[config.mk]
export PLATFORM = ihp-sg13g2
export DESIGN_NAME = pwm_multi_ctrl
export DESIGN_NICKNAME = d
export VERILOG_FILES = /design/src/rtl/pwm_multi_ctrl_pkg.sv /design/src/rtl/pwm_multi_ctrl_channel.sv /design/src/rtl/pwm_multi_ctrl.sv
export SDC_FILE = /design/constraint.sdc
export NUM_CORES = 1
export LEC_CHECK = 0
export ABC_CLOCK_PERIOD_IN_PS = 5290
export BUFFER_PORTS_ARGS = -buffer_cell sg13g2_buf_2
export CORE_ASPECT_RATIO = 0.6
export CORE_MARGIN = 24
export CORE_UTILIZATION = 56
export DETAILED_ROUTE_END_ITERATION = 10
export HOLD_SLACK_MARGIN = 0.08
export MAX_ROUTING_LAYER = Metal4
export PLACE_DENSITY = 0.82
export SETUP_SLACK_MARGIN = 0.4
export SYNTH_ARGS = -nofsm -noshare
export SYNTH_HDL_FRONTEND = slang
export SYNTH_SLANG_ARGS = --single-unit
[constraint.sdc]
create_clock -name CLK -period 5.29 [get_ports CLK]
set_input_delay 0.2645 -clock CLK [delete_from_list [all_inputs] [get_ports CLK]]
set_output_delay 0.2645 -clock CLK [all_outputs]
set_load 0.05 [all_outputs]
[src/rtl/pwm_multi_ctrl_pkg.sv]
// Shared register map, minimum period and address decode for the multi-channel PWM block.
package pwm_multi_ctrl_pkg;

  localparam int unsigned ADDR_PERIOD    = 0;
  localparam int unsigned ADDR_ENABLE    = 1;
  localparam int unsigned ADDR_DUTY_BASE = 2;
  localparam int unsigned MIN_PERIOD     = 2;

  typedef enum logic [1:0] {
    REG_NONE,
    REG_PERIOD,
    REG_ENABLE,
    REG_DUTY
  } reg_sel_e;

  // Addresses beyond the last duty register select nothing, so such writes are dropped.
  function automatic reg_sel_e decode_addr(input int unsigned addr, input int unsigned ch_num);
    reg_sel_e sel;
    if (addr == ADDR_PERIOD) sel = REG_PERIOD;
    else if (addr == ADDR_ENABLE) sel = REG_ENABLE;
    else if (addr < ADDR_DUTY_BASE + ch_num) sel = REG_DUTY;
    else sel = REG_NONE;
    return sel;
  endfunction

endpackage

[src/rtl/pwm_multi_ctrl_channel.sv]
// One PWM channel: pending/active duty and enable, plus the registered output compare.
module pwm_channel
  import pwm_multi_ctrl_pkg::*;
#(
  parameter int CNT_W    = 28,
  parameter int DEF_DUTY = 25000000
) (
  input  logic             CLK,
  input  logic             RST_N,
  input  logic [CNT_W-1:0] cnt,
  input  logic             wrap,
  input  logic             duty_wr,
  input  logic [CNT_W-1:0] duty_data,
  input  logic             enable_wr,
  input  logic             enable_data,
  output logic             pwm
);

  logic [CNT_W-1:0] duty_pend;
  logic [CNT_W-1:0] duty_act;
  logic             enable_pend;
  logic             enable_act;

  // Active copies are refreshed from the pre-write pending values, so a write landing
  // on the wrap cycle only takes effect one period later.
  always_ff @(posedge CLK or negedge RST_N) begin
    if (!RST_N) begin
      duty_pend   <= CNT_W'(DEF_DUTY);
      duty_act    <= CNT_W'(DEF_DUTY);
      enable_pend <= 1'b1;
      enable_act  <= 1'b1;
      pwm         <= 1'b0;
    end else begin
      if (wrap) begin
        duty_act   <= duty_pend;
        enable_act <= enable_pend;
      end
      if (duty_wr) duty_pend <= duty_data;
      if (enable_wr) enable_pend <= enable_data;
      pwm <= enable_act && (cnt < duty_act);
    end
  end

endmodule

[src/rtl/pwm_multi_ctrl.sv]
// Multi-channel PWM controller: shared period counter, double-buffered register file,
// one pwm_channel per output.
module pwm_multi_ctrl
  import pwm_multi_ctrl_pkg::*;
#(
  parameter int CH_NUM     = 4,
  parameter int CNT_W      = 28,
  parameter int ADDR_W     = 5,
  parameter int DEF_PERIOD = 50000000,
  parameter int DEF_DUTY   = 25000000
) (
  input  logic              CLK,
  input  logic              RST_N,
  input  logic              WR_EN,
  input  logic [ADDR_W-1:0] WR_ADDR,
  input  logic [CNT_W-1:0]  WR_DATA,
  output logic [CH_NUM-1:0] PWM_OUT,
  output logic              PERIOD_STB
);

  logic              rst_n_sync;
  logic [CNT_W-1:0]  cnt;
  logic [CNT_W-1:0]  period_pend;
  logic [CNT_W-1:0]  period_act;
  logic [CNT_W-1:0]  period_eff;
  logic              wrap;
  reg_sel_e          wr_sel;
  logic              wr_period;
  logic              wr_enable;
  logic [CH_NUM-1:0] wr_duty;

  // Reset asserts immediately but releases on a clock edge, so every register leaves
  // reset together one cycle after RST_N rises.
  always_ff @(posedge CLK or negedge RST_N) begin
    if (!RST_N) rst_n_sync <= 1'b0;
    else        rst_n_sync <= 1'b1;
  end

  always_comb begin
    wr_sel    = decode_addr(32'(WR_ADDR), CH_NUM);
    wr_period = WR_EN && (wr_sel == REG_PERIOD);
    wr_enable = WR_EN && (wr_sel == REG_ENABLE);
    for (int k = 0; k < CH_NUM; k++) begin
      wr_duty[k] = WR_EN && (wr_sel == REG_DUTY) && (32'(WR_ADDR) == ADDR_DUTY_BASE + k);
    end
  end

  // Periods of 0 or 1 are stretched to the minimum so the counter always has a wrap cycle.
  always_comb begin
    period_eff = (period_act < CNT_W'(MIN_PERIOD)) ? CNT_W'(MIN_PERIOD) : period_act;
    wrap       = (cnt >= period_eff - CNT_W'(1));
  end

  always_ff @(posedge CLK or negedge rst_n_sync) begin
    if (!rst_n_sync) begin
      cnt         <= '0;
      period_pend <= CNT_W'(DEF_PERIOD);
      period_act  <= CNT_W'(DEF_PERIOD);
      PERIOD_STB  <= 1'b0;
    end else begin
      if (wrap) begin
        cnt        <= '0;
        period_act <= period_pend;
      end else begin
        cnt <= cnt + CNT_W'(1);
      end
      if (wr_period) period_pend <= WR_DATA;
      PERIOD_STB <= wrap;
    end
  end

  for (genvar k = 0; k < CH_NUM; k++) begin : g_ch
    pwm_channel #(
      .CNT_W    (CNT_W),
      .DEF_DUTY (DEF_DUTY)
    ) u_ch (
      .CLK         (CLK),
      .RST_N       (rst_n_sync),
      .cnt         (cnt),
      .wrap        (wrap),
      .duty_wr     (wr_duty[k]),
      .duty_data   (WR_DATA),
      .enable_wr   (wr_enable),
      .enable_data (WR_DATA[k]),
      .pwm         (PWM_OUT[k])
    );
  end

endmodule

[ihp-sg13g2_excerpts/config.mk]
# From ihp-sg13g2/config.mk (excerpt)
# The design's config.mk overrides what is set with ?=.
export DONT_USE_CELLS += \
sg13g2_lgcp_1 \
sg13g2_sighold \
sg13g2_slgcp_1 \
sg13g2_dfrbp_2
export CORE_MARGIN ?= 17.5
export PLACE_DENSITY ?= 0.65
export MIN_ROUTING_LAYER    ?= Metal2
export MAX_ROUTING_LAYER    ?= Metal5
[ihp-sg13g2_excerpts/tech.lef]
# From ihp-sg13g2/lef/sg13g2_tech.lef (excerpt)
LAYER Metal1
  TYPE ROUTING ;
  DIRECTION HORIZONTAL ;
  PITCH 0.42 ;
  WIDTH 0.16 ;
END Metal1
LAYER Metal2
  TYPE ROUTING ;
  DIRECTION VERTICAL ;
  PITCH 0.48 ;
  WIDTH 0.20 ;
END Metal2
LAYER Metal3
  TYPE ROUTING ;
  DIRECTION HORIZONTAL ;
  PITCH 0.42 ;
  WIDTH 0.20 ;
END Metal3
LAYER Metal4
  TYPE ROUTING ;
  DIRECTION VERTICAL ;
  PITCH 0.48 ;
  WIDTH 0.20 ;
END Metal4
LAYER Metal5
  TYPE ROUTING ;
  DIRECTION HORIZONTAL ;
  PITCH 0.42 ;
  WIDTH 0.20 ;
END Metal5
# From ihp-sg13g2/lef/sg13g2_stdcell.lef (excerpt)
SITE CoreSite
  CLASS CORE ;
  SIZE 0.48 BY 3.78 ;
END CoreSite
[ihp-sg13g2_excerpts/setRC.tcl]
# From ihp-sg13g2/setRC.tcl (excerpt)
# kohm/um and pF/um, for estimates until the routed wires are extracted.
set_layer_rc -layer Metal2 -resistance 2.53519E-03 -capacitance 1.69121E-04
set_layer_rc -layer Metal3 -resistance 1.54329E-03 -capacitance 1.82832E-04
set_layer_rc -layer Metal4 -resistance 6.31424E-04 -capacitance 1.66454E-04
set_layer_rc -layer Metal5 -resistance 6.84051E-04 -capacitance 8.57431E-05
set_wire_rc -signal -resistance 2.07259E-03 -capacitance 1.73072E-04
set_wire_rc -clock -resistance 2.48603E-03 -capacitance 1.44812E-04
[ihp-sg13g2_excerpts/cells.lib]
/* Parts of the Liberty data used for synthesis and timing (excerpt, values as in the source). It
   holds, for a selection of cell families, the type with the most total area after synthesis of run
   1. It also covers part of the worst setup path after layout of run 1. Some of that path's arcs
   have their delay table, with only the index points near the path's slews and loads. Of an arc's
   conditions, only those that set its delay on the path are kept. Further tables are examples, with
   their first few index points only. Other cells, attributes and tables are omitted. */
/* ihp-sg13g2/lib/sg13g2_stdcell_typ_1p20V_25C.lib */
library (sg13g2_stdcell_typ_1p20V_25C) {
  delay_model : table_lookup;
  capacitive_load_unit (1,pf);
  leakage_power_unit : "1pW";
  time_unit : "1ns";
  voltage_unit : "1V";
  nom_temperature : 25;
  nom_voltage : 1.2;
  operating_conditions (sg13g2_stdcell_typ_1p20V_25C) {
    process : 1;
    temperature : 25;
    voltage : 1.2;
  }
  lu_table_template (TIMING_DELAY_7x7ds1) {
    variable_1 : input_net_transition;
    variable_2 : total_output_net_capacitance;
  }
  power_lut_template (passive_POWER_7x1ds1) {
    variable_1 : input_transition_time;
  }
  cell (sg13g2_a21o_1) {
    area : 12.7008;
    pin (X) {
      direction : "output";
      function : "((A1*A2)+B1)";
      timing () {
        related_pin : "A1";
        timing_sense : positive_unate;
        timing_type : combinational;
        when : "!B1";
        cell_fall (TIMING_DELAY_7x7ds1) {
          index_1 ("0.0186, 0.0966");
          index_2 ("0.001, 0.0234");
          values ( \
            "0.0920313, 0.15567", \
            "0.121914, 0.18623" \
          );
        }
      }
    }
    pin (A1) {
      direction : "input";
      capacitance : 0.00271758;
      rise_capacitance : 0.00270998;
      fall_capacitance : 0.00272519;
    }
    pin (A2) {
      direction : "input";
      capacitance : 0.00280734;
      rise_capacitance : 0.00285139;
      fall_capacitance : 0.00276328;
    }
    pin (B1) {
      direction : "input";
      capacitance : 0.00263163;
      rise_capacitance : 0.00269596;
      fall_capacitance : 0.00256731;
    }
  }
  cell (sg13g2_buf_1) {
    area : 7.2576;
    pin (X) {
      direction : "output";
      function : "A";
      timing () {
        related_pin : "A";
        timing_sense : positive_unate;
        timing_type : combinational;
        cell_rise (TIMING_DELAY_7x7ds1) {
          index_1 ("0.0966, 0.174, 0.3294, 0.6408");
          index_2 ("0.001, 0.0234, 0.039, 0.0648, 0.108");
          values ( \
            "0.0829743, 0.149228, 0.192875, 0.26469, 0.385024", \
            "0.103788, 0.170779, 0.214343, 0.286279, 0.406452", \
            "0.132908, 0.202704, 0.246186, 0.317797, 0.437829", \
            "0.172056, 0.249008, 0.292117, 0.363637, 0.483223" \
          );
        }
      }
    }
    pin (A) {
      direction : "input";
      capacitance : 0.00226339;
      rise_capacitance : 0.00229273;
      fall_capacitance : 0.00223405;
    }
  }
  cell (sg13g2_dfrbpq_1) {
    area : 48.9888;
    cell_leakage_power : 510.516;
    pin (Q) {
      direction : "output";
      function : "IQ";
    }
    pin (CLK) {
      direction : "input";
      capacitance : 0.00276968;
      rise_capacitance : 0.00296935;
      fall_capacitance : 0.00253673;
      internal_power () {
        rise_power (passive_POWER_7x1ds1) {
          index_1 ("0.0186, 0.0966");
          values ( \
            "0.0110468, 0.0106605" \
          );
        }
      }
    }
    pin (D) {
      direction : "input";
      capacitance : 0.00141962;
      rise_capacitance : 0.00140953;
      fall_capacitance : 0.00142972;
    }
    pin (RESET_B) {
      direction : "input";
      capacitance : 0.00508666;
      rise_capacitance : 0.00509659;
      fall_capacitance : 0.00507838;
    }
    ff (IQ,IQN) {
      clear : "RESET_B'";
      clocked_on : "CLK";
      next_state : "D";
    }
  }
  cell (sg13g2_mux2_1) {
    area : 18.144;
    cell_leakage_power : 246.339;
    pin (X) {
      direction : "output";
      function : "(!S*A0)+(S*A1)";
      timing () {
        related_pin : "S";
        timing_sense : negative_unate;
        timing_type : combinational;
        when : "(A0 * !A1)";
        cell_fall (TIMING_DELAY_7x7ds1) {
          index_1 ("0.0966, 0.174, 0.3294");
          index_2 ("0.001, 0.0234, 0.039");
          values ( \
            "0.171992, 0.237997, 0.274246", \
            "0.193266, 0.259153, 0.295551", \
            "0.223782, 0.289763, 0.326061" \
          );
        }
      }
    }
    pin (A0) {
      direction : "input";
      capacitance : 0.00278055;
      rise_capacitance : 0.00282301;
      fall_capacitance : 0.00273808;
    }
    pin (A1) {
      direction : "input";
      capacitance : 0.00288461;
      rise_capacitance : 0.0029269;
      fall_capacitance : 0.00284232;
    }
    pin (S) {
      direction : "input";
      capacitance : 0.00505031;
      rise_capacitance : 0.00509659;
      fall_capacitance : 0.00500403;
    }
  }
  cell (sg13g2_nand2_1) {
    area : 7.2576;
    pin (Y) {
      direction : "output";
      function : "!(A*B)";
      timing () {
        related_pin : "B";
        timing_sense : negative_unate;
        timing_type : combinational;
        cell_fall (TIMING_DELAY_7x7ds1) {
          index_1 ("0.0966, 0.174, 0.3294");
          index_2 ("0.001, 0.0234");
          values ( \
            "0.0596944, 0.16506", \
            "0.0739712, 0.196359", \
            "0.0923331, 0.247586" \
          );
        }
      }
    }
    pin (A) {
      direction : "input";
      capacitance : 0.00288593;
      rise_capacitance : 0.00292764;
      fall_capacitance : 0.00284422;
    }
    pin (B) {
      direction : "input";
      capacitance : 0.00297812;
      rise_capacitance : 0.00309603;
      fall_capacitance : 0.0028602;
    }
  }
  cell (sg13g2_nor4_2) {
    area : 21.7728;
    pin (Y) {
      direction : "output";
      function : "!(A+B+C+D)";
      timing () {
        related_pin : "A";
        timing_sense : negative_unate;
        timing_type : combinational;
        cell_rise (TIMING_DELAY_7x7ds1) {
          index_1 ("0.0186, 0.0966, 0.174");
          index_2 ("0.001, 0.0468");
          values ( \
            "0.111204, 0.386114", \
            "0.13666, 0.41212", \
            "0.153314, 0.431654" \
          );
        }
      }
    }
    pin (A) {
      direction : "input";
      capacitance : 0.00575888;
      rise_capacitance : 0.00569235;
      fall_capacitance : 0.0058254;
    }
    pin (B) {
      direction : "input";
      capacitance : 0.00571716;
      rise_capacitance : 0.00569981;
      fall_capacitance : 0.0057345;
    }
    pin (C) {
      direction : "input";
      capacitance : 0.00567206;
      rise_capacitance : 0.00570015;
      fall_capacitance : 0.00564397;
    }
    pin (D) {
      direction : "input";
      capacitance : 0.00553397;
      rise_capacitance : 0.00571868;
      fall_capacitance : 0.00534926;
    }
  }
  cell (sg13g2_o21ai_1) {
    area : 9.072;
    cell_leakage_power : 126.64;
    pin (Y) {
      direction : "output";
      function : "!((A1+A2)*B1)";
    }
    pin (A1) {
      direction : "input";
      capacitance : 0.00337155;
      rise_capacitance : 0.00346418;
      fall_capacitance : 0.00327892;
    }
    pin (A2) {
      direction : "input";
      capacitance : 0.0033406;
      rise_capacitance : 0.00352754;
      fall_capacitance : 0.00315366;
    }
    pin (B1) {
      direction : "input";
      capacitance : 0.00320963;
      rise_capacitance : 0.00329962;
      fall_capacitance : 0.00311964;
    }
  }
  cell (sg13g2_or4_1) {
    area : 14.5152;
    pin (X) {
      direction : "output";
      function : "(A+B+C+D)";
      timing () {
        related_pin : "C";
        timing_sense : positive_unate;
        timing_type : combinational;
        cell_fall (TIMING_DELAY_7x7ds1) {
          index_1 ("0.174, 0.3294, 0.6408");
          index_2 ("0.0234, 0.039, 0.0648");
          values ( \
            "0.301363, 0.343039, 0.405562", \
            "0.338341, 0.380683, 0.443769", \
            "0.393971, 0.437515, 0.501449" \
          );
        }
      }
    }
    pin (A) {
      direction : "input";
      capacitance : 0.00258785;
      rise_capacitance : 0.00260102;
      fall_capacitance : 0.00257468;
    }
    pin (B) {
      direction : "input";
      capacitance : 0.00249715;
      rise_capacitance : 0.00253225;
      fall_capacitance : 0.00246206;
    }
    pin (C) {
      direction : "input";
      capacitance : 0.00246439;
      rise_capacitance : 0.00251537;
      fall_capacitance : 0.00241342;
    }
    pin (D) {
      direction : "input";
      capacitance : 0.00238229;
      rise_capacitance : 0.00248657;
      fall_capacitance : 0.00227801;
    }
  }
}
* Word-level counts from Yosys, hierarchy flattened
Index checks and enable logic that the tools add are counted.
Cells by class: add/subtract/negate cells 2, order comparisons 7, equal/unequal tests 8, mux-type cells 5, reduce and logical (&&, ||, !) cells 12
Operator list (count):
- $lt 28x28->1 | 4
- $mux 28 | 2
- $add 28x1->28 const B | 1
- $ge 28x28->1 | 1
- $lt 28x2->1 const B | 1
- $sub 28x1->28 const B | 1
- $logic_and 1x1->1 | 11
- $eq 5x2->1 const B | 2
- $eq 5x3->1 const B | 2
- $mux 2 | 3
- $eq 5x1->1 const B | 1
- $logic_not 5->1 | 1
- $lt 5x3->1 const B | 1
- $eq 2x2->1 const B | 2
- $eq 2x1->1 const B | 1
Storage, ports and cells: register bits 322, output and inout port bits 5, logic and storage cells 59

* Depth between registers and ports, before layout
Gate-level depths: netlist of run 1.
word-level depth 7, gate-level depth with buffers 19, mapped depth without buffers 11

* Hierarchy
A second synthesis of run 1 with hierarchy kept.
Unflattened totals: cell total of the unflattened synthesis 1636, area, all modules 30237.6 µm²
Modules (own cells, without submodules):
- pwm_channel | instances 4, cells each 245, area each 5042.0 µm²
- pwm_multi_ctrl | instances 1, cells each 656, area each 10069.5 µm²

* Worst setup path before layout of run 1
Ideal clock, no wire load.
path type register -> register, start register period_act[15], end register period_act[13], arrival time 2243 ps, slack 2924 ps, cell stages (with the launch flop) 20, buffers on the path 8, cell sequence dfrbpq_1 buf_4 nand4_1 buf_4 or4_1 buf_4 nor4_2 buf_4 and2_1 buf_2 xnor2_1 nand3b_1 a21o_1 nor4_2 a221oi_1 nor2_2 buf_8 buf_16 buf_16 mux2_1
On the way: longest elaborated chain between the ends 4
RTL lines:
- from (decl) | RTL line pwm_multi_ctrl.sv:24 | logic [CNT_W-1:0] period_act;
- from (signal assigned) | RTL line pwm_multi_ctrl.sv:58 | period_act <= CNT_W'(DEF_PERIOD);
- from (signal assigned) | RTL line pwm_multi_ctrl.sv:63 | period_act <= period_pend;
- $lt 28x2->1 | RTL line pwm_multi_ctrl.sv:50 | period_eff = (period_act < CNT_W'(MIN_PERIOD)) ? CNT_W'(MIN_PERIOD) : period_act;
- $mux 28 (*) | RTL line pwm_multi_ctrl.sv:50
- $sub 28x1->28 (*) | RTL line pwm_multi_ctrl.sv:51 | wrap = (cnt >= period_eff - CNT_W'(1));
- $ge 28x28->1 (*) | RTL line pwm_multi_ctrl.sv:51
Every way passes the cells marked *; elsewhere a longest branch is shown, timed or not. A chain may end at the register's enable or synchronous reset.

* Worst setup path in the final report of run 1
start register period_act[12], end register g_ch[1].u_ch.duty_act[26]
On the way: longest elaborated chain between the ends 4
RTL lines:
- $lt 28x2->1 | RTL line pwm_multi_ctrl.sv:50
- $mux 28 (*) | RTL line pwm_multi_ctrl.sv:50
- $sub 28x1->28 (*) | RTL line pwm_multi_ctrl.sv:51
- $ge 28x28->1 (*) | RTL line pwm_multi_ctrl.sv:51
- to (signal assigned) | RTL line pwm_multi_ctrl_channel.sv:29 | duty_act <= CNT_W'(DEF_DUTY);
- to (signal assigned) | RTL line pwm_multi_ctrl_channel.sv:35 | duty_act <= duty_pend;
- to (decl) | RTL line pwm_multi_ctrl_channel.sv:20 | logic [CNT_W-1:0] duty_act;
Marks and branches as above.

* The excerpt's cells in the synthesized netlist of run 1
Cells by type:
- dfrbpq_1 | count 322, total area 15774.4 µm²
- mux2_1 | count 214, total area 3882.8 µm²
- o21ai_1 | count 169, total area 1533.2 µm²
- nand2_1 | count 157, total area 1139.4 µm²
- buf_1 | count 134, total area 972.5 µm²
- nor4_2 | count 10, total area 217.7 µm²
- a21o_1 | count 14, total area 177.8 µm²
- or4_1 | count 6, total area 87.1 µm²
- other types (29) | count 659, total area 7211.3 µm²
- total | count 1685, total area 30996.2 µm²

* Worst setup path after layout of run 1, arc by arc
Extracted parasitics: loads include the wires, and delays are computed at the effective capacitance, not at the whole load.
Launch: path type register -> register, launch clock arrival 0.2768 ns
Arc by arc:
- dfrbpq_1 | timing arc CLK to Q, transitions rise to rise, wire delay to the input 0.0000 ns, input transition 0.0252 ns, output load 0.0390 pF, arc delay 0.2681 ns, output arrival 0.5449 ns
- nand4_1 | timing arc A to Y, transitions rise to fall, wire delay to the input 0.0002 ns, input transition 0.1633 ns, output load 0.0387 pF, arc delay 0.4192 ns, output arrival 0.9644 ns
- or4_1 | timing arc C to X, transitions fall to fall, wire delay to the input 0.0007 ns, input transition 0.4428 ns, output load 0.0340 pF, arc delay 0.3874 ns, output arrival 1.3525 ns
- nor4_2 | timing arc B to Y, transitions fall to rise, wire delay to the input 0.0006 ns, input transition 0.1406 ns, output load 0.0074 pF, arc delay 0.1803 ns, output arrival 1.5334 ns
- buf_1 | timing arc A to X, transitions rise to rise, wire delay to the input 0.0000 ns, input transition 0.1537 ns, output load 0.0373 pF, arc delay 0.2035 ns, output arrival 1.7369 ns
- buf_1 | timing arc A to X, transitions rise to rise, wire delay to the input 0.0007 ns, input transition 0.1577 ns, output load 0.0387 pF, arc delay 0.2085 ns, output arrival 1.9461 ns
- nand2_1 | timing arc B to Y, transitions rise to fall, wire delay to the input 0.0003 ns, input transition 0.1632 ns, output load 0.0072 pF, arc delay 0.1055 ns, output arrival 2.0518 ns
- nor3_1 | timing arc B to Y, transitions fall to rise, wire delay to the input 0.0000 ns, input transition 0.0670 ns, output load 0.0042 pF, arc delay 0.1155 ns, output arrival 2.1674 ns
- o21ai_1 | timing arc A2 to Y, transitions rise to fall, wire delay to the input 0.0000 ns, input transition 0.1044 ns, output load 0.0039 pF, arc delay 0.0777 ns, output arrival 2.2451 ns
- a21o_1 | timing arc A1 to X, transitions fall to fall, wire delay to the input 0.0000 ns, input transition 0.0512 ns, output load 0.0105 pF, arc delay 0.1315 ns, output arrival 2.3766 ns
- nor4_2 | timing arc A to Y, transitions fall to rise, wire delay to the input 0.0001 ns, input transition 0.0484 ns, output load 0.0048 pF, arc delay 0.1439 ns, output arrival 2.5206 ns
- a221oi_1 | timing arc A2 to Y, transitions rise to fall, wire delay to the input 0.0000 ns, input transition 0.1137 ns, output load 0.0160 pF, arc delay 0.1648 ns, output arrival 2.6854 ns
- nor2_2 | timing arc A to Y, transitions fall to rise, wire delay to the input 0.0002 ns, input transition 0.1374 ns, output load 0.0379 pF, arc delay 0.1931 ns, output arrival 2.8787 ns
- buf_1 | timing arc A to X, transitions rise to rise, wire delay to the input 0.0004 ns, input transition 0.1747 ns, output load 0.0420 pF, arc delay 0.2224 ns, output arrival 3.1014 ns
- buf_1 | timing arc A to X, transitions rise to rise, wire delay to the input 0.0008 ns, input transition 0.1768 ns, output load 0.0282 pF, arc delay 0.1847 ns, output arrival 3.2869 ns
- buf_1 | timing arc A to X, transitions rise to rise, wire delay to the input 0.0004 ns, input transition 0.1217 ns, output load 0.0440 pF, arc delay 0.2133 ns, output arrival 3.5005 ns
- buf_1 | timing arc A to X, transitions rise to rise, wire delay to the input 0.0004 ns, input transition 0.1842 ns, output load 0.0574 pF, arc delay 0.2669 ns, output arrival 3.7678 ns
- mux2_1 | timing arc S to X, transitions rise to fall, wire delay to the input 0.0014 ns, input transition 0.2383 ns, output load 0.0068 pF, arc delay 0.2229 ns, output arrival 3.9922 ns
At the end point: arrival time 3.9922 ns, data required time 5.4434 ns, slack 1.4511 ns

==> results of run 1 <==
## placed cells by master, fill, tap and decap left out, types with 2 or more instances in the layout
cell type | synthesis | routed
dfrbpq_1 | 322 | 321
mux2_1 | 214 | 214
o21ai_1 | 169 | 169
buf_1 | 134 | 163
nand2_1 | 157 | 157
nor2_1 | 108 | 108
buf_16 | 15 | 58
inv_1 | 57 | 57
xnor2_1 | 54 | 54
a21oi_1 | 50 | 50
nand3_1 | 42 | 42
buf_2 | 20 | 40
nor3_1 | 37 | 37
nand2b_1 | 33 | 33
nand4_1 | 31 | 31
nor2b_1 | 30 | 30
a221oi_1 | 28 | 28
a22oi_1 | 26 | 26
xor2_1 | 24 | 24
and2_1 | 18 | 18
nor4_1 | 18 | 18
a21o_1 | 14 | 14
and4_1 | 12 | 12
nor4_2 | 10 | 10
or2_1 | 8 | 8
nand3b_1 | 8 | 8
or4_1 | 6 | 6
and3_1 | 5 | 5
nor2_2 | 2 | 2
## worst max-delay path by stage
stage | to | cells past startpoint | startpoint
3_5_place_dp | g_ch[2].u_ch.duty_act[15]$_DFFE_PN0P_ | 17 | period_act[12]$_DFFE_PN1P_
6_report | g_ch[1].u_ch.duty_act[26]$_DFFE_PN0P_ | 17 | period_act[12]$_DFFE_PN1P_
3_3_place_gp | g_ch[0].u_ch.duty_act[12]$_DFFE_PN1P_ | 17 | period_act[12]$_DFFE_PN1P_
5_1_grt | g_ch[3].u_ch.duty_act[25]$_DFFE_PN0P_ | 17 | period_act[12]$_DFFE_PN1P_
2_1_floorplan | PERIOD_STB$_DFF_PN0_ | 0 | rst_n_sync$_DFF_PN0_
4_1_cts | g_ch[2].u_ch.duty_act[15]$_DFFE_PN0P_ | 17 | period_act[12]$_DFFE_PN1P_
## cells by family (layout without fill, tap and decap cells)
kind of cell / after synthesis / after routing / synth area share [%]
mux: 214 / 214 / 12.5
other cells: 1 / 1 / 0.0234
buf+inv: 254 / 319 / 8.53
flops: 322 / 322 / 50.9
compound gates: 287 / 287 / 9.20
simple gates: 529 / 529 / 15.2
xor+xnor: 78 / 78 / 3.65
## routing by layer
layer / vias to the layer above / GRT usage, % / part of all wire [%]
Metal1: 6137 / - / -
Metal3: 309 / 17.0 / 52
Metal2: 5725 / 19.5 / 45
Metal4: 0 / 0.0854 / 2.7
Metal5: - / - / 0
## sequential cells by signal, indices dropped and copies added (netlist names)
signal / flops
g_ch.u_ch.enable_act: 4
period_pend: 28
PERIOD_STB: 1
rst_n_sync: 1
g_ch.u_ch.pwm: 4
g_ch.u_ch.enable_pend: 4
cnt: 28
g_ch.u_ch.duty_act: 112
g_ch.u_ch.duty_pend: 112
period_act: 28
## through the flow
step	utilization [%]	total power [mW]	std cells	hold slack [ns]	cell area, um^2
floorplan	-	3.77	1685	0.231	31000
CTS	61.0	6.16	1750	0.113	32800
detailed placement	56.1	3.83	1692	0.276	30200
finish	61.0	6.16	1750	0.147	32800
global placement	56.1	3.81	1692	0.271	30200
global route	61.0	6.29	1750	0.104	32800
## power by group through the flow
stage	clock [mW]	combinational (mW)	sequential, mW
floorplan	0	0.101	3.67
global placement	0	0.157	3.66
detailed placement	0	0.167	3.66
CTS	2.36	0.170	3.64
global route	2.44	0.191	3.65
finish	2.35	0.170	3.64
## layout make-up
type | count | area (um^2)
clock buffers | 58 | 2630
fillers | 2555 | 21000
multi-input cells | 1108 | 12600
flip-flops and latches | 322 | 15800
inverters | 58 | 318
repair buffers | 203 | 1550
tie cells | 1 | 7.26
## cells in the mapped netlist (all sizes together), types with 5 or more instances
library cell  instances
dfrbpq              322
mux2                214
buf                 196
o21ai               169
nand2               158
nor2                110
inv                  58
xnor2                54
a21oi                50
nand3                42
nor3                 38
nand2b               33
nand4                31
nor2b                30
a221oi               28
nor4                 28
a22oi                26
xor2                 24
and2                 18
a21o                 14
and4                 13
nand3b                8
or2                   8
or4                   6
and3                  5
## critical path: cells and delay by family (launching register included)
| family | cells | cell delay [ns] |
|---|---|---|
| AOI/OAI and AO/OA | 3 | 0.37 |
| buffers and inverters | 6 | 1.29 |
| DFF | 1 | 0.27 |
| muxes | 1 | 0.22 |
| and+or+nand+nor | 7 | 1.55 |
==> impl_metrics.py, run 1 <==
metrics = {
    "power_and_ir_drop": {
        "clockPowerShare_pct": 38.2,
        "ir_worst_vdd_mv": 2.91,
        "power_frac_seq_pct": 59.1,
        "switchingPower_uw": 932,
        "power.leakage_nw": 1540,
        "intPower_mw": 5.23,
        "p_comb_share_pct": 2.8,
        "power.density_nw_per_um2": 188,
        "netSwitchingFraction_pct": 15.1,
    },
    "placement": {
        "place_ws_ns": 1.52,
        "io_buffers": 40,
        "dp_hpwl_um": 43200,
        "place_congestion": 0.604,
    },
    "cells_and_area": {
        "antenna_cells": 0,
        "syn2layout_area_growth_pct": 5.98,
        "final_nets": 1780,
        "drive_gt1_share_pct": 6.57,
    },
    "setup_path": {
        "critPathCaptureType": "flip-flop",
        "r2r_slack_ns": 1.45,
        "r2r_cells": 17,
        "critPathMaxFanout": 8,
        "worst_r2r_endpoint": "g_ch[1].u_ch.duty_act[26]$_DFFE_PN0P_",
        "crit_type": "reg2reg",
        "cpMostUsedCell": "buf_1",
        "path_cells": "nand4_1 -> or4_1 -> nor4_2 -> buf_1 -> buf_1 -> nand2_1 -> nor3_1 -> o21ai_1 -> a21o_1 -> nor4_2 -> a221oi_1 -> nor2_2 -> buf_1 -> buf_1 -> buf_1 -> buf_1 -> mux2_1",
        "r2r_start": "period_act[12]$_DFFE_PN1P_",
        "slowest_delay_ns": 0.42,
        "arrival_ns": 3.99,
        "start_kind": "flip-flop",
        "cp_slowest_cell": "nand4_1",
        "required_ns": 5.44,
    },
    "routing": {
        "via_per_inst": 6.95,
        "wl_metal4_um": 1540,
        "wl_per_cell_um": 32.3,
        "dr.pass1.iters": 4,
        "num_vias": 12200,
        "wl_metal3_um": 29300,
        "drc": 0,
        "antenna_left": 0,
        "metal2_length_um": 25700,
        "drt_wl_total_um": 56500,
        "drt-initial-drc-count": 633,
    },
    "clocking": {
        "cts-buffers-inserted": 50,
        "clkSlewWorstSetupHoldPaths_ns": 0.03,
        "cts_sinks": 322,
        "cts_tree": "done",
        "root_buffer": "buf_16",
        "worstSkewPairLatency_ns": 0.28,
        "h-tree-depth": 3,
        "ctsResizeCount": 0,
        "cts_hold_buf": 0,
        "postCtsSetupBuffers": 0,
        "cts_max_path_buffers": 3,
    },
    "outcome": {
        "status": "finished clean",
    },
    "sta": {
        "timing.final.crit_share_pct": 72.6,
        "setup-violations-final": 0,
        "fin_skew_ns": 0.00654,
        "max_slew.worst_pin.slew_ns": 0.589,
        "max_freq_mhz": 260,
        "maxSlewViolCount": 0,
        "fin_ws_ns": 1.45,
        "hold_viol": 0,
        "fin_crit_ns": 3.84,
        "fin_setup_tns_ns": 0,
        "drv_fanout": 0,
        "rsz0062_at_grt": "false",
        "slew_headroom_pct": 76.5,
    },
    "yosys": {
        "ys_warn_count": 1,
        "syn_avg_cell_area_um2": 18.4,
        "syn_nets": 1721,
        "yosysTopAreaCellShare_pct": 50.9,
        "yosysTopAreaCell": "dfrbpq_1",
        "ys_seq_area_share_pct": 50.9,
        "synth_top_flop_cell": "dfrbpq_1",
        "syn_inst": 1685,
        "yosys_register_bits": 322,
        "yosys-top-cells-area": "dfrbpq_1 51%, mux2_1 13%, o21ai_1 4.9%",
        "synthDistinctLibCells": 37,
        "syn_area_um2": 31000,
    },
    "floorplanning": {
        "initial_core_util_pct": 57.5,
        "fp.dieArea_um2": 81000,
        "core_region_area_um2": 53900,
        "die_x_um": 352,
        "tap_cells": 0,
        "rows": 47,
        "io_pins": 41,
        "die-height_um": 230,
    },
    "global_routing": {
        "grt_antenna_before_repair": 0,
        "grt_max_degree": 9,
        "grt_pass1_vias": 12600,
        "grtUsageTotal_pct": 12.6,
        "grt_pass1_wl_um": 87800,
        "grt_overflow": 0,
    },
    "min_path": {
        "hold_class": "in2async",
    },
    "job": {
        "maxCapViolations": 0,
    },
}
Power figures use the tool's default switching activity.
==> run 2: changes to the inputs <==
--- a/config.mk
+++ b/config.mk
@@ -5,15 +5,16 @@
 export SDC_FILE = /design/constraint.sdc
 export NUM_CORES = 1
 export LEC_CHECK = 0
-export ABC_CLOCK_PERIOD_IN_PS = 5290
+export ABC_AREA = 1
+export ABC_CLOCK_PERIOD_IN_PS = 3700
 export BUFFER_PORTS_ARGS = -buffer_cell sg13g2_buf_2
 export CORE_ASPECT_RATIO = 0.6
 export CORE_MARGIN = 24
-export CORE_UTILIZATION = 56
+export CORE_UTILIZATION = 60
 export DETAILED_ROUTE_END_ITERATION = 10
 export HOLD_SLACK_MARGIN = 0.08
 export MAX_ROUTING_LAYER = Metal4
-export PLACE_DENSITY = 0.82
+export PLACE_DENSITY = 0.84
 export SETUP_SLACK_MARGIN = 0.4
 export SYNTH_ARGS = -nofsm -noshare
 export SYNTH_HDL_FRONTEND = slang
==> constraint.sdc (replaced) <==
create_clock -name CLK -period 3.7 [get_ports CLK]
set_input_delay 0.185 -clock CLK [delete_from_list [all_inputs] [get_ports CLK]]
set_output_delay 0.185 -clock CLK [all_outputs]
set_load 0.05 [all_outputs]
==> run 2 against run 1 <==
  * Wire length grew 0.42%
  * Largest power group unchanged
  * Worst hold slack worse by 0.031 ns
  * Count of clock-buffer cells in the layout unchanged
==> impl_metrics.py, run 2 <==
metrics = {
    "floorplanning": {
        "initial_core_util_pct": 61.4,
        "die-height_um": 218,
        "core_region_area_um2": 47000,
        "rows": 44,
        "die_x_um": 331,
        "io_pins": 41,
        "tap_cells": 0,
        "fp.dieArea_um2": 72200,
    },
    "setup_path": {
        "cp_slowest_cell": "dfrbpq_1",
        "crit_path_end": "period_act[6]$_DFFE_PN0P_",
        "worst_r2r_endpoint": "period_act[6]$_DFFE_PN0P_",
        "crit_path_start": "period_act[16]$_DFFE_PN0P_",
        "arrival_ns": 3.16,
        "start_kind": "flip-flop",
        "r2r_cells": 24,
        "r2r_start": "period_act[16]$_DFFE_PN0P_",
        "critPathMaxFanout": 8,
        "r2r_slack_ns": 0.70,
        "path_cells": "inv_1 -> nand2_1 -> nor2_1 -> nand2_2 -> nor2_1 -> nand2_2 -> nand4_1 -> nor3_2 -> inv_1 -> nor2_1 -> nand2b_1 -> nor2_2 -> nand2b_1 -> nand2_1 -> a21oi_1 -> nor3_1 -> and4_1 -> nand2_2 -> nand2_2 -> buf_2 -> buf_1 -> buf_1 -> nand2_1 -> nand2_1",
        "required_ns": 3.86,
        "critPathCaptureType": "flip-flop",
        "slowest_delay_ns": 0.20,
        "crit_type": "reg2reg",
    },
    "power_and_ir_drop": {
        "power.density_nw_per_um2": 265,
        "ir_worst_vdd_mv": 8.36,
        "power.leakage_nw": 1150,
    },
    "placement": {
        "place_ws_ns": 0.468,
        "io_buffers": 40,
        "place_congestion": 0.649,
        "dp_cells": 2018,
        "dp_hpwl_um": 43100,
    },
    "outcome": {
        "status": "finished clean",
    },
    "routing": {
        "antenna_left": 0,
        "drc": 0,
        "drt-initial-drc-count": 693,
        "dr.pass1.iters": 5,
        "wl_per_cell_um": 27.0,
        "drt_wl_total_um": 56700,
        "num_vias": 13400,
        "via_per_inst": 6.36,
    },
    "sta": {
        "fin_skew_ns": 0.00696,
        "slew_headroom_pct": 72.1,
        "fin_ws_ns": 0.700,
        "rsz0062_at_grt": "false",
        "maxSlewViolCount": 0,
        "timing.final.crit_share_pct": 81.1,
        "setup-violations-final": 0,
        "fin_crit_ns": 3.00,
        "fin_setup_tns_ns": 0,
        "max_freq_mhz": 333,
        "drv_fanout": 0,
        "hold_viol": 0,
        "max_slew.worst_pin.slew_ns": 0.701,
    },
    "clocking": {
        "cts_max_path_buffers": 3,
        "clkSlewWorstSetupHoldPaths_ns": 0.02,
        "root_buffer": "buf_16",
        "cts_tree": "done",
        "cts-buffers-inserted": 50,
        "worstSkewPairLatency_ns": 0.27,
        "h-tree-depth": 3,
        "cts_sinks": 322,
    },
    "min_path": {
        "whs_path_depth": 2,
        "hold_class": "in2reg",
    },
    "cells_and_area": {
        "syn2layout_area_growth_pct": 12.2,
        "layout_commonest_cell": "nand2_1",
        "reg.largest.list": "g_ch.u_ch.duty_act (112), g_ch.u_ch.duty_pend (112)",
        "final_nets": 2130,
        "instances_no_fill": 2100,
        "antenna_cells": 0,
        "drive_gt1_share_pct": 6.90,
        "mostFrequentLayoutCells": "580 x nand2_1, 321 x dfrbpq_1, 203 x o21ai_1, 182 x nand3_1, 180 x buf_1",
    },
    "yosys": {
        "synthDistinctLibCells": 33,
        "synthTopCellsByCount": "580 x nand2_1, 322 x dfrbpq_1, 203 x o21ai_1",
        "yosys-top-cells-area": "dfrbpq_1 55%, nand2_1 15%, o21ai_1 6.4%",
        "syn_nets": 1939,
        "ys_seq_area_share_pct": 54.6,
        "ys_warn_count": 1,
        "synth_top_flop_cell": "dfrbpq_1",
        "syn_area_um2": 28900,
        "synth_most_common_cell": "nand2_1",
        "syn_inst": 1903,
        "yosysTopAreaCell": "dfrbpq_1",
        "yosysTopAreaCellShare_pct": 54.6,
        "yosys_register_bits": 322,
        "syn_avg_cell_area_um2": 15.2,
    },
    "global_routing": {
        "grt_overflow": 0,
        "grtUsageTotal_pct": 14.1,
        "grt_pass1_wl_um": 89600,
        "grt_max_degree": 9,
        "grt_pass1_vias": 13700,
        "grt_antenna_before_repair": 0,
    },
    "job": {
        "maxCapViolations": 0,
    },
}
-- run 2: cell count changes in the layout (fill, tap and decap cells not counted), moves of 24 or more --
cell	before	now
a221oi_1	28	4
inv_1	57	152
mux2_1	214	5
nand2_1	157	580
nand3_1	42	182
o21ai_1	169	203
xnor2_1	54	5
-- run 2: metrics by stage --
step                area [um^2]  util, %  power [mW]  hold WS (ns)
floorplan                 28900        -        5.16         0.238
global placement          29400     62.5        5.22         0.273
detailed placement        29400     62.5        5.24         0.276
CTS                       32300     68.8        8.59        0.0812
global route              32400     68.9        8.76        0.0926
finish                    32400     68.9        8.58         0.116
-- run 2: what timing repair did --
item                                   CTS  global route
setup endpoints to repair                1            93
setup buffers                            1             4
endpoints found under the hold margin   31             0
pin swaps                                2             1
hold buffers                            19             0
gates resized for setup                  0             9
-- run 2: cell type report --
type	instances	area (um^2)
tie	1	7.26
inverter	154	842
fill	2147	14600
multi-input combinational	1315	11100
sequential	322	15800
timing repair buffer	250	2080
clock buffer	58	2630
-- run 2: cells by family after synthesis --
family | after synthesis | share of synthesized area (%)
XOR/XNOR | 8 | 0.402
AND/OR/NAND/NOR | 1006 | 27.8
other | 1 | 0.0251
multiplexers | 5 | 0.314
flip-flops | 322 | 54.6
AO/OA/AOI/OAI | 296 | 9.71
buffers and inverters | 265 | 7.09
-- run 2: how the worst min path moves through the flow --
stage | startpoint | to | slack (ns)
after floorplan | g_ch[3].u_ch.enable_act$_DFFE_PN1P_ | g_ch[3].u_ch.pwm$_DFF_PN0_ | 0.24
after global placement | g_ch[3].u_ch.duty_pend[24]$_DFFE_PN1P_ | g_ch[3].u_ch.duty_act[24]$_DFFE_PN1P_ | 0.27
after detailed placement | g_ch[1].u_ch.duty_pend[24]$_DFFE_PN1P_ | g_ch[1].u_ch.duty_act[24]$_DFFE_PN1P_ | 0.28
after CTS | WR_DATA[19] | g_ch[0].u_ch.duty_pend[19]$_DFFE_PN1P_ | 0.08
after global routing | WR_DATA[19] | g_ch[0].u_ch.duty_pend[19]$_DFFE_PN1P_ | 0.09
final | WR_DATA[12] | period_pend[12]$_DFFE_PN1P_ | 0.12
-- run 2: power by group --
group / switching [mW] / internal, mW
combinational: 0.155 / 0.104
clock: 1.07 / 2.28
sequential: 0.107 / 4.86
total: 1.33 / 7.24
-- run 2: per-layer routing --
layer	routed length [um]	global-route usage [%]
Metal2	26900	22.1
Metal3	28200	18.8
Metal4	1700	0.141
Metal5	0	-
-- run 2: worst max-delay path: cells and delay by family (launching register included) --
kind            cells  cell delay (ns)
compound gates      1             0.07
buf+inv             5             0.68
flops               1             0.20
simple gates       18             1.92
==> run 3: changes to the inputs <==
--- a/config.mk
+++ b/config.mk
@@ -6,15 +6,15 @@
 export NUM_CORES = 1
 export LEC_CHECK = 0
 export ABC_AREA = 1
-export ABC_CLOCK_PERIOD_IN_PS = 3700
+export ABC_CLOCK_PERIOD_IN_PS = 2630
 export BUFFER_PORTS_ARGS = -buffer_cell sg13g2_buf_2
 export CORE_ASPECT_RATIO = 0.6
 export CORE_MARGIN = 24
-export CORE_UTILIZATION = 60
+export CORE_UTILIZATION = 55
 export DETAILED_ROUTE_END_ITERATION = 10
 export HOLD_SLACK_MARGIN = 0.08
 export MAX_ROUTING_LAYER = Metal4
-export PLACE_DENSITY = 0.84
+export PLACE_DENSITY = 0.82
 export SETUP_SLACK_MARGIN = 0.4
 export SYNTH_ARGS = -nofsm -noshare
 export SYNTH_HDL_FRONTEND = slang
==> constraint.sdc (replaced) <==
create_clock -name CLK -period 2.63 [get_ports CLK]
set_input_delay 0.1315 -clock CLK [delete_from_list [all_inputs] [get_ports CLK]]
set_output_delay 0.1315 -clock CLK [all_outputs]
set_load 0.05 [all_outputs]
==> run 3 against run 2 <==
  * Sequential power up 41%
  * Final area up 12%
  * Wire length up 19%
  * Via count up 11%
  * First-iteration DRC count up 33%
  * The run now ends with setup timing unresolved
  * Fmax up 5.1%
  * Sequential share of layout area down 5.1 points
  * Die area up 7.4%
  * Worst setup slack worse by 0.92 ns
==> impl_metrics.py, run 3 (synthesis gave the netlist of run 2 again) <==
metrics = {
    "outcome": {
        "status": "finished, violations left",
        "violations": "setup timing",
    },
    "routing": {
        "drt-initial-drc-count": 922,
        "dr.pass1.iters": 5,
        "via_per_inst": 6.58,
        "drc": 0,
        "drt_wl_total_um": 67600,
        "wl_per_cell_um": 30.0,
        "num_vias": 14800,
        "antenna_left": 0,
    },
    "floorplanning": {
        "rows": 46,
        "tap_cells": 0,
        "die_x_um": 344,
        "die-height_um": 225,
        "io_pins": 41,
        "fp.dieArea_um2": 77500,
        "initial_core_util_pct": 56.2,
        "core_region_area_um2": 51400,
    },
    "global_routing": {
        "grt_pass1_wl_um": 96400,
        "grt_antenna_before_repair": 0,
        "grt_max_degree": 9,
        "grt_overflow": 0,
        "grtUsageTotal_pct": 14.2,
        "grt_pass1_vias": 14300,
    },
    "cells_and_area": {
        "reg.largest.list": "g_ch.u_ch.duty_act (112), g_ch.u_ch.duty_pend (112)",
        "layout_commonest_cell": "nand2_1",
        "syn2layout_area_growth_pct": 25.4,
        "utilization_pct": 70.4,
        "drive_gt1_share_pct": 20.5,
        "fin_area_um2": 36200,
        "mostFrequentLayoutCells": "413 x nand2_1, 307 x dfrbpq_1, 231 x buf_1, 203 x o21ai_1, 184 x nand2_2",
        "antenna_cells": 0,
        "instances_no_fill": 2252,
        "final_nets": 2282,
    },
    "setup_path": {
        "start_kind": "flip-flop",
        "worst_r2r_endpoint": "cnt[17]$_DFF_PN0_",
        "cp_slowest_cell": "dfrbpq_2",
        "path_buf_inv": 14,
        "r2r_start": "cnt[0]$_DFF_PN0_",
        "arrival_ns": 2.99,
        "slowest_delay_ns": 0.19,
        "critPathMaxFanout": 2,
        "path_delay_family": "simple AND/OR/NAND/NOR gates",
        "cpMostUsedCell": "buf_1",
        "crit_type": "reg2reg",
        "r2r_slack_ns": -0.22,
        "crit_cells": 32,
        "required_ns": 2.76,
        "crit_path_start": "cnt[0]$_DFF_PN0_",
        "critPathCaptureType": "flip-flop",
        "r2r_cells": 32,
        "crit_path_end": "cnt[17]$_DFF_PN0_",
    },
    "clocking": {
        "cts-buffers-inserted": 50,
        "worstSkewPairLatency_ns": 0.28,
        "cts_tree": "done",
        "clkSlewWorstSetupHoldPaths_ns": 0.03,
        "h-tree-depth": 3,
        "root_buffer": "buf_16",
        "cts_sinks": 322,
        "cts_max_path_buffers": 3,
    },
    "power_and_ir_drop": {
        "ir_worst_vdd_mv": 4.51,
        "power.leakage_nw": 1290,
        "power.density_nw_per_um2": 336,
    },
    "sta": {
        "max_freq_mhz": 350,
        "fin_setup_tns_ns": -0.558,
        "fin_ws_ns": -0.224,
        "drv_fanout": 0,
        "max_slew.worst_pin.slew_ns": 0.566,
        "rsz0062_at_grt": "true",
        "maxSlewViolCount": 0,
        "fin_crit_ns": 2.85,
        "setup-violations-final": 7,
        "timing.final.crit_share_pct": 109,
        "slew_headroom_pct": 77.4,
        "hold_viol": 0,
        "fin_skew_ns": 0.0103,
    },
    "placement": {
        "dp_hpwl_um": 45500,
        "place_congestion": 0.629,
        "dp_cells": 2065,
        "placed_cell_area_um2": 29900,
        "io_buffers": 40,
    },
    "job": {
        "maxCapViolations": 0,
    },
    "min_path": {
        "hold_class": "in2reg",
    },
}
-- run 3: through the flow --
step	hold slack, ns	total power [mW]	worst slack [ns]
2_1_floorplan	0.213	7.25	-0.473
5_1_grt	0.0941	12.4	-0.363
3_5_place_dp	0.272	7.37	-0.176
4_1_cts	0.0814	12.1	0.138
3_3_place_gp	0.273	7.34	0.00627
6_report	0.114	12.1	-0.224
-- run 3: timing repair --
| item | in CTS | in global routing |
|---|---|---|
| gates resized for setup | 93 | 308 |
| hold endpoints to repair | 81 | 0 |
| setup endpoints to repair | 173 | 175 |
| cloned | 0 | 0 |
| hold buffers | 25 | 0 |
| setup buffers | 42 | 62 |
| pin swaps | 21 | 51 |
-- run 3: final cells by class --
cell class,instances,area [um^2]
Clock buffer,58,2630
Fill cell,2147,15200
Inverter,154,869
Multi-Input combinational cell,1315,11800
Sequential cell,322,15800
Tie cell,1,7.26
Timing Repair Buffer,402,5070
-- run 3: routing by layer --
metal	share of wire (%)	global-route usage, %	wire, um
Metal2	46	21.6	31200
Metal4	5.1	0.213	3460
Metal3	49	19.6	32900
Metal5	0	-	0
-- run 3: worst min-delay path, cell delays in order --
cell and delay (ns):
buf_2 0.06, inv_1 0.09, o21ai_1 0.08
-- run 3: worst min path at each step --
stage	startpoint	end	cells past startpoint
after global placement	g_ch[3].u_ch.duty_pend[2]$_DFFE_PN0P_	g_ch[3].u_ch.duty_act[2]$_DFFE_PN0P_	2
after global routing	WR_DATA[5]	period_pend[5]$_DFFE_PN0P_	3
final	WR_DATA[5]	period_pend[5]$_DFFE_PN0P_	3
after floorplan	WR_DATA[11]	g_ch[0].u_ch.duty_pend[11]$_DFFE_PN1P_	1
after detailed placement	g_ch[0].u_ch.duty_pend[2]$_DFFE_PN0P_	g_ch[0].u_ch.duty_act[2]$_DFFE_PN0P_	2
after CTS	WR_DATA[5]	period_pend[5]$_DFFE_PN0P_	3
-- run 3: power by group --
part           switching (mW)  internal, mW  total, mW
logic                   0.227         0.153      0.380
clock network            1.54          3.20       4.74
registers               0.184          6.84       7.03
total                    1.95          10.2       12.1
